===== src/rtl/alu_pkg.sv =====
`default_nettype none
// ============================================================================
// Module   : alu_pkg
// Purpose  : Shared ALU definitions: operation encoding, datapath width,
//            reserved-op threshold and the arbiter's FSM state type.
//            Imported by the ALU decode and by alu_arbiter.
// Revision : 1.0 - initial release
// ============================================================================
package alu_pkg;

  localparam int XLEN = 32;

  typedef enum logic [3:0] {
    ALU_ADD  = 4'd0,
    ALU_SUB  = 4'd1,
    ALU_SLT  = 4'd2,
    ALU_SLTU = 4'd3,
    ALU_XOR  = 4'd4,
    ALU_OR   = 4'd5,
    ALU_AND  = 4'd6,
    ALU_SLL  = 4'd7,
    ALU_SRL  = 4'd8,
    ALU_SRA  = 4'd9
  } alu_op_e;

  // Encodings at or above this value are reserved; the ALU returns 0.
  localparam logic [3:0] ALU_OP_RSVD_MIN = 4'd10;

  typedef enum logic [0:0] {
    ST_IDLE = 1'b0,
    ST_RESP = 1'b1
  } arb_state_e;

  function automatic logic op_is_rsvd(input logic [3:0] op);
    return (op >= ALU_OP_RSVD_MIN);
  endfunction

endpackage : alu_pkg
`default_nettype wire


===== src/rtl/rr_arbiter.sv =====
`default_nettype none
// ============================================================================
// Module   : rr_arbiter
// Purpose  : Purely combinational round-robin arbiter. The search starts at
//            last_grant+1 and wraps modulo N; the first asserted request wins.
// Ports    : req        in  N    request vector
//            last_grant in  IDW  index of the most recent grant
//            gnt        out N    zero or one-hot grant
// Revision : 1.0 - initial release
// ============================================================================
module rr_arbiter #(
  parameter int N   = 2,
  parameter int IDW = $clog2(N)
) (
  input  logic [N-1:0]   req,
  input  logic [IDW-1:0] last_grant,
  output logic [N-1:0]   gnt
);

  logic [IDW-1:0] w_idx;
  logic           w_found;

  always_comb begin
    gnt     = '0;
    w_found = 1'b0;
    w_idx   = '0;
    // Offsets 1..N visit every requester once, ending on last_grant itself
    // so a lone requester can be granted back to back.
    for (int off = 1; off <= N; off++) begin
      w_idx = IDW'((int'(last_grant) + off) % N);
      if (!w_found && req[w_idx]) begin
        gnt[w_idx] = 1'b1;
        w_found    = 1'b1;
      end
    end
  end

endmodule : rr_arbiter
`default_nettype wire


===== src/rtl/alu_arbiter.sv =====
`default_nettype none
// ============================================================================
// Module   : alu_arbiter
// Purpose  : Shares one combinational ALU among NUM_REQ requesters. One op is
//            accepted per grant (valid/ready), the ALU inputs are driven in
//            the accept cycle, and the result is captured in a one-entry
//            response buffer returned over a per-requester valid/ready link.
// Ports    : clk_i, rst_i            clock, synchronous active-high reset
//            req_valid_i/req_ready_o per-requester op handshake
//            req_op_i/req_a_i/req_b_i per-requester op and operands (sliced)
//            rsp_valid_o/rsp_ready_i per-requester response handshake
//            rsp_data_o, rsp_err_o   registered result / reserved-op flag
//            alu_op_o, operand_a_o, operand_b_o, alu_data_i  ALU interface
// Revision : 1.0 - initial release
// ============================================================================
module alu_arbiter
  import alu_pkg::*;
#(
  parameter int NUM_REQ = 2,
  parameter int IDW     = $clog2(NUM_REQ)
) (
  input  logic                    clk_i,
  input  logic                    rst_i,
  input  logic [NUM_REQ-1:0]      req_valid_i,
  output logic [NUM_REQ-1:0]      req_ready_o,
  input  logic [4*NUM_REQ-1:0]    req_op_i,
  input  logic [XLEN*NUM_REQ-1:0] req_a_i,
  input  logic [XLEN*NUM_REQ-1:0] req_b_i,
  output logic [NUM_REQ-1:0]      rsp_valid_o,
  input  logic [NUM_REQ-1:0]      rsp_ready_i,
  output logic [XLEN-1:0]         rsp_data_o,
  output logic                    rsp_err_o,
  output logic [3:0]              alu_op_o,
  output logic [XLEN-1:0]         operand_a_o,
  output logic [XLEN-1:0]         operand_b_o,
  input  logic [XLEN-1:0]         alu_data_i
);

  arb_state_e       r_state;
  arb_state_e       w_state_nxt;
  logic [IDW-1:0]   r_rsp_id;
  logic [IDW-1:0]   r_last_grant;
  logic [XLEN-1:0]  r_rsp_data;
  logic             r_rsp_err;

  logic [NUM_REQ-1:0] w_gnt;
  logic [IDW-1:0]     w_gnt_idx;
  logic               w_resp_active;
  logic               w_rsp_hs;
  logic               w_can_accept;
  logic               w_accept;

  rr_arbiter #(
    .N   (NUM_REQ),
    .IDW (IDW)
  ) u_rr (
    .req        (req_valid_i),
    .last_grant (r_last_grant),
    .gnt        (w_gnt)
  );

  // Responses and accepts are both suppressed while reset is held so the
  // reset cycle shows no handshakes at all.
  assign w_resp_active = (r_state == ST_RESP) && !rst_i;
  // Only the target requester's ready matters; other rsp_ready_i bits are
  // never looked at.
  assign w_rsp_hs      = w_resp_active && rsp_ready_i[r_rsp_id];
  assign w_can_accept  = !rst_i && ((r_state == ST_IDLE) || w_rsp_hs);
  assign req_ready_o   = w_can_accept ? w_gnt : '0;
  assign w_accept      = |(req_valid_i & req_ready_o);

  // Operand mux from the granted slice; zeros when nothing is granted so the
  // ALU never sees X.
  always_comb begin
    alu_op_o    = 4'd0;
    operand_a_o = '0;
    operand_b_o = '0;
    w_gnt_idx   = '0;
    for (int i = 0; i < NUM_REQ; i++) begin
      if (w_gnt[i]) begin
        alu_op_o    = req_op_i[4*i +: 4];
        operand_a_o = req_a_i[XLEN*i +: XLEN];
        operand_b_o = req_b_i[XLEN*i +: XLEN];
        w_gnt_idx   = IDW'(i);
      end
    end
  end

  always_comb begin
    rsp_valid_o = '0;
    if (w_resp_active) begin
      rsp_valid_o[r_rsp_id] = 1'b1;
    end
  end

  assign rsp_data_o = r_rsp_data;
  assign rsp_err_o  = r_rsp_err;

  // Next-state: a new accept always lands in RESP, which covers the
  // back-to-back case (handshake and accept in the same cycle).
  always_comb begin
    w_state_nxt = r_state;
    case (r_state)
      ST_IDLE: if (w_accept)              w_state_nxt = ST_RESP;
      ST_RESP: if (w_rsp_hs && !w_accept) w_state_nxt = ST_IDLE;
      default:                            w_state_nxt = ST_IDLE;
    endcase
  end

  always_ff @(posedge clk_i) begin
    if (rst_i) begin
      r_state      <= ST_IDLE;
      r_rsp_id     <= '0;
      r_last_grant <= IDW'(NUM_REQ - 1);
      r_rsp_data   <= '0;
      r_rsp_err    <= 1'b0;
    end else begin
      r_state <= w_state_nxt;
      if (w_accept) begin
        r_rsp_data   <= alu_data_i;
        r_rsp_err    <= op_is_rsvd(alu_op_o);
        r_rsp_id     <= w_gnt_idx;
        r_last_grant <= w_gnt_idx;
      end
    end
  end

endmodule : alu_arbiter
`default_nettype wire


===== config.mk =====
export PLATFORM = ihp-sg13g2
export DESIGN_NAME = alu_arbiter
export DESIGN_NICKNAME = d
export VERILOG_FILES = /design/src/rtl/alu_pkg.sv /design/src/rtl/rr_arbiter.sv /design/src/rtl/alu_arbiter.sv
export SDC_FILE = /design/constraint.sdc
export NUM_CORES = 1
export LEC_CHECK = 0
export ABC_AREA = 1
export ABC_CLOCK_PERIOD_IN_PS = 1300
export BUFFER_PORTS_ARGS = -buffer_cell sg13g2_buf_2
export CORE_UTILIZATION = 30
export DETAILED_ROUTE_END_ITERATION = 8
export GPL_TIMING_DRIVEN = 0
export PLACE_DENSITY = 0.72
export SKIP_CTS_REPAIR_TIMING = 1
export SYNTH_ARGS = -nofsm -noshare
export SYNTH_HDL_FRONTEND = slang
export SYNTH_SLANG_ARGS = --single-unit

===== constraint.sdc =====
create_clock -name clk_i -period 1.3 [get_ports clk_i]
set_clock_uncertainty 0.05 [all_clocks]
set_input_delay 0.13 -clock clk_i [delete_from_list [all_inputs] [get_ports clk_i]]
set_output_delay 0.13 -clock clk_i [all_outputs]
set_load 0.02 [all_outputs]

==> flow_metrics.tcl, run 1 <==
set metrics [dict create \
    fin_cells 813 \
    violations "setup timing" \
    cp.arrival_ps 1190 \
    num_tap_cells 0 \
    dp_hpwl_um 17100 \
    die_w_um 165 \
    synth.most_common_cell "nand2_1" \
    p_total_uw 3680 \
    cts.htree.levels 3 \
    power.density_nw_per_um2 394 \
    ys_types 17 \
    yosys.area.top_type "dfrbpq_1" \
    numCtsBuffers 9 \
    num_io_pins 279 \
    clk_latency_ps 220 \
    slew_headroom_pct 92.4 \
    synthTopCellsByArea "dfrbpq_1 35%, nand2_1 16%, o21ai_1 12%" \
    dpl.cell_count 774 \
    cp-start-kind "flop" \
    numPortBuffers 278 \
    p_leak_uw 0.528 \
    grt_max_degree 9 \
    synth-main-ff-cell "dfrbpq_1" \
    drive_above_1_share_pct 48.2 \
    cts_sinks 36 \
    worstSetupPathType "reg2out" \
    avgRoutedWirePerCell_um 24.5 \
    row_count 34 \
    first_iter_violations 162 \
    slew_violations 0 \
    first_global_vias 3580 \
    status "complete, but fails checks" \
    initial_core_util_pct 30.5 \
    tightest_slew_ps 189 \
    gr-total-overflow 0 \
    finish.net_count 985 \
    period_share_pct 106 \
    clkTransAtPathRegs_ps 40 \
    fmax_mhz 729 \
    crit_required_ps 1120 \
    synth.avg_cell_area_um2 11.6 \
    drt.antenna.violating_nets 0 \
    period_needed_ps 1370 \
    synth-seq-area-share_pct 34.8 \
    setup_viol 29 \
    cap_violations 0 \
    grt_usage_pct 9.12 \
    crit_fanout 8 \
    synth_area_um2 5070 \
    synth_seq_cells 36 \
    vias 3714 \
    cts_tree "done" \
    synthTopCellsByCount "110 x nand2_1, 75 x inv_1, 68 x o21ai_1" \
    fin_util_pct 56.1 \
    hold_path.class "in2reg" \
    drc 0 \
    syn-instance-count 436 \
    hold_viol 0 \
    wl_um 19900 \
    area_growth_pct 84.3 \
    antenna_found_initial 0 \
    place_congestion 0.505 \
    grt_pass1_wl_um 26700 \
    ir_drop_v 0.00645 \
    yosysWarnings 1 \
    setup_ws_ps -71.9 \
    die-area_um2 27200 \
    crit_path_end_kind "primary output" \
    first_pass_iters 4 \
    rsz0062_at_grt "yes" \
    core-area_um2 16700 \
    via_per_inst 4.57 \
    drv_fanout 0 \
    diodes 0 \
    clockRootBuffer "buf_4" \
    fp.dieH_um 165 \
    synth_top_area_share_pct 34.8 \
    clock_path_buffers 2 \
]
where the power goes:
group	switching, uW	internal, uW
sequential	32.8	1630
clock	256	263
combinational	716	783
registers in the layout, indices dropped and copies added (netlist names):
name and cells:
rsp_data_o 32, r_last_grant 1, r_rsp_id 1, r_state 1, rsp_err_o 1
final timing paths:
| path | start | to | cells past startpoint | slack, ps |
|---|---|---|---|---|
| max | r_last_grant | operand_a_o[28] | 8 | -70 |
| min | alu_data_i[0] | rsp_data_o[0] | 3 | 30 |
| max reg2reg | r_state | rsp_data_o[7] | 12 | 40 |
| min reg2reg | rsp_data_o[8] | rsp_data_o[8] | 3 | 300 |
per-stage QoR:
| stage | TNS (ps) | hold slack, ps | setup WS [ps] | instance area (um^2) |
|---|---|---|---|---|
| 2_1_floorplan | 0 | 133 | 261 | 5330 |
| 3_3_place_gp | -77.3 | 248 | -65.9 | 7850 |
| 3_5_place_dp | -25150 | 248 | -720 | 8030 |
| 4_1_cts | -29980 | 8.45 | -547 | 8180 |
| 5_1_grt | -4790 | 4.09 | -151 | 9350 |
| 6_report | -838 | 25.9 | -71.9 | 9350 |
routing by layer:
layer | global-route usage (%) | up-vias | wire [um]
Metal2 | 24.5 | 1609 | 11900
Metal1 | - | 2045 | -
Metal4 | 0 | 0 | 387
Metal3 | 13.2 | 60 | 7660
Metal5 | 0 | - | 0
worst max-delay path, stage by stage, from the launching register on:
cell and delay, ps:
dfrbpq_2 190, nand2_2 40, nand2_2 90, buf_8 100, buf_16 80, buf_16 70
buf_16 70, o21ai_1 180, buf_2 160
final cells by class:
class,count,area [um^2]
tie cells,36,261
fillers,1016,7310
repair buffers,331,3540
plain buffers,24,666
clock buffers,9,131
clock inverters,4,21.8
multi-input cells,297,2540
inverters,76,421
flip-flops and latches,36,1770
logic make-up after synthesis:
| family | Yosys count | synth area share (%) |
|---|---|---|
| and+or+nand+nor | 225 | 35.6 |
| AOI/OAI and AO/OA | 72 | 12.9 |
| other | 1 | 0.143 |
| DFF | 36 | 34.8 |
| buffers and inverters | 102 | 16.6 |
layout by cell type, fill, tap and decap left out:
cell and instances:
a21oi_1 3, inv_2 1, dlygate4sd3_1 1, nor3_2 1, buf_8 20, nand2_1 101, inv_1 78, a21oi_2 1
nand3_1 3, dfrbpq_2 3, tiehi 36, buf_16 19, nand2_2 12, nor2_2 34, buf_4 16, nand2b_1 33
buf_2 284, nor2_1 36, buf_1 24, o21ai_1 68, dfrbpq_1 33, inv_4 1, nor2b_1 5
Power figures use the tool's default switching activity.
==> run 2: changes to the inputs <==
- CAP_MARGIN: default -> 5
- GPL_TIMING_DRIVEN: 0 -> default
==> run 2 against run 1 <==
  * The flow now finishes without violations
  * Power is 7.9% lower
  * Core utilization is 6.4 points lower
  * Sequential share of layout area is 2.4 points higher
  * Non-clock buffer count is 23 lower
  * Flip-flop and latch count stayed put
  * Critical path depth is 1 lower
  * Design area is 11% lower
  * Routed wire length is 6.9% lower
  * Via count is 0.83% lower
  * Sequential power hardly changed
  * Register-to-register slack better by 60 ps
  * Maximum frequency is 12% higher
  * Critical path type unchanged
==> flow_metrics.tcl, run 2 (synthesized netlist as in run 1, its figures left out) <==
set metrics [dict create \
    status "complete, no violations" \
    cp-start-kind "flop" \
    gr-total-overflow 0 \
    r2r_start "r_last_grant" \
    area_growth_pct 63.1 \
    period_share_pct 94.3 \
    crit_fanout 8 \
    pwr-share-clk_pct 15.6 \
    die_w_um 165 \
    cp.arrival_ps 1050 \
    core-area_um2 16700 \
    place_area_um2 7870 \
    vias 3683 \
    fin_hold_ws_ps 27.9 \
    startpoint "r_last_grant" \
    crit_required_ps 1120 \
    cts.htree.levels 3 \
    r2r-end "rsp_data_o[11]" \
    grt_usage_pct 8.70 \
    power.density_nw_per_um2 410 \
    crit_path_end_kind "primary output" \
    switching_share_pct 27.9 \
    drive_above_1_share_pct 44.6 \
    cap_violations 0 \
    largest_register_ff_count 32 \
    period_needed_ps 1230 \
    finish.net_count 962 \
    via_per_inst 4.66 \
    drt.antenna.violating_nets 0 \
    place_congestion 0.504 \
    layout_common_cells "291 x buf_2, 107 x nand2_1, 79 x inv_1" \
    grt_max_degree 9 \
    clock_path_buffers 2 \
    final_common_cell "buf_2" \
    clockRootBuffer "buf_4" \
    fmax_mhz 815 \
    p_leak_uw 0.565 \
    hold_depth 3 \
    clkTransAtPathRegs_ps 40 \
    setup_ws_ps 73.7 \
    endpoint "operand_b_o[22]" \
    numCtsBuffers 9 \
    die-area_um2 27200 \
    post-place-ws_ps 19.1 \
    diodes 0 \
    slew_headroom_pct 93.0 \
    numPortBuffers 278 \
    antenna_found_initial 0 \
    first_global_vias 3671 \
    p_sw_uw 946 \
    setup_viol 0 \
    p_comb_share_pct 35.4 \
    first_iter_violations 127 \
    intPower_uw 2450 \
    initial_core_util_pct 30.5 \
    first_pass_iters 4 \
    num_tap_cells 0 \
    worstSetupPathType "reg2out" \
    fin_area_um2 8270 \
    rsz0062_at_grt "yes" \
    row_count 34 \
    rrSetupSlack_ps 100 \
    slew_violations 0 \
    clk_latency_ps 220 \
    hold_path.class "in2reg" \
    grt_pass1_wl_um 25700 \
    p_total_uw 3390 \
    wl_um 18500 \
    rr_worst_depth 9 \
    drv_fanout 0 \
    cts_sinks 36 \
    drc 0 \
    hold_viol 0 \
    cts_tree "done" \
    tightest_slew_ps 176 \
    seqPwrFrac_pct 49.1 \
    fp.dieH_um 165 \
    dp_hpwl_um 16400 \
    avgRoutedWirePerCell_um 23.4 \
    num_io_pins 279 \
    ir_drop_v 0.00612 \
]
run 2: cell types whose count changed in the layout (fill, tap and decap cells not counted), moves of 2 or more:
| cell | previous run | this run |
|---|---|---|
| buf_16 | 19 | 1 |
| buf_8 | 20 | 10 |
| buf_4 | 16 | 18 |
| buf_1 | 24 | 21 |
| dfrbpq_2 | 3 | 1 |
| nand2_2 | 12 | 6 |
| dfrbpq_1 | 33 | 35 |
| nand2_1 | 101 | 107 |
| nor2_1 | 36 | 46 |
| nor2_2 | 34 | 24 |
| buf_2 | 284 | 291 |
run 2: worst max-delay path: stages, from the launching register on:
cell	delay [ps]
dfrbpq_2	190
nand2_2	40
nand2_2	60
buf_8	100
buf_4	90
buf_4	90
o21ai_1	110
buf_2	140
run 2: worst min path at each step:
stage,start,end,slack (ps)
finish,alu_data_i[24],rsp_data_o[24],30
global route,alu_data_i[24],rsp_data_o[24],2
CTS,alu_data_i[16],rsp_data_o[16],20
detailed placement,r_last_grant,r_last_grant,250
global placement,r_last_grant,r_last_grant,250
floorplan,rst_i,r_state,130
run 2: cell type report:
cell class	instances	area (um^2)
Fill cell	1086	8380
Timing Repair Buffer	332	3200
Multi-Input combinational cell	297	2470
Sequential cell	36	1770
Inverter	76	419
Tie cell	36	261
Clock buffer	9	131
Clock inverter	4	21.8
run 2: per-layer routing:
layer | routed length (um) | up-vias | track usage (%)
Metal5 | 0 | - | 0
Metal4 | 415 | 0 | 0
Metal3 | 7270 | 58 | 12.7
Metal2 | 10800 | 1628 | 23.3
Metal1 | - | 1997 | -
run 2: per-stage QoR:
step	setup TNS (ps)	cells	utilization, %
final	0	790	49.7
after global routing	-84.3	790	49.7
after CTS	-7930	787	48.2
after detailed placement	0	774	47.2
after global placement	0	774	47.2
after floorplan	0	471	-
run 2: power by group through the flow:
| stage | combinational (uW) | clock, uW | sequential, uW |
|---|---|---|---|
| 2_1_floorplan | 583 | 0 | 1730 |
| 3_3_place_gp | 1120 | 0 | 1680 |
| 3_5_place_dp | 1130 | 0 | 1680 |
| 4_1_cts | 1130 | 554 | 1670 |
| 5_1_grt | 1300 | 597 | 1680 |
| 6_report | 1200 | 528 | 1670 |
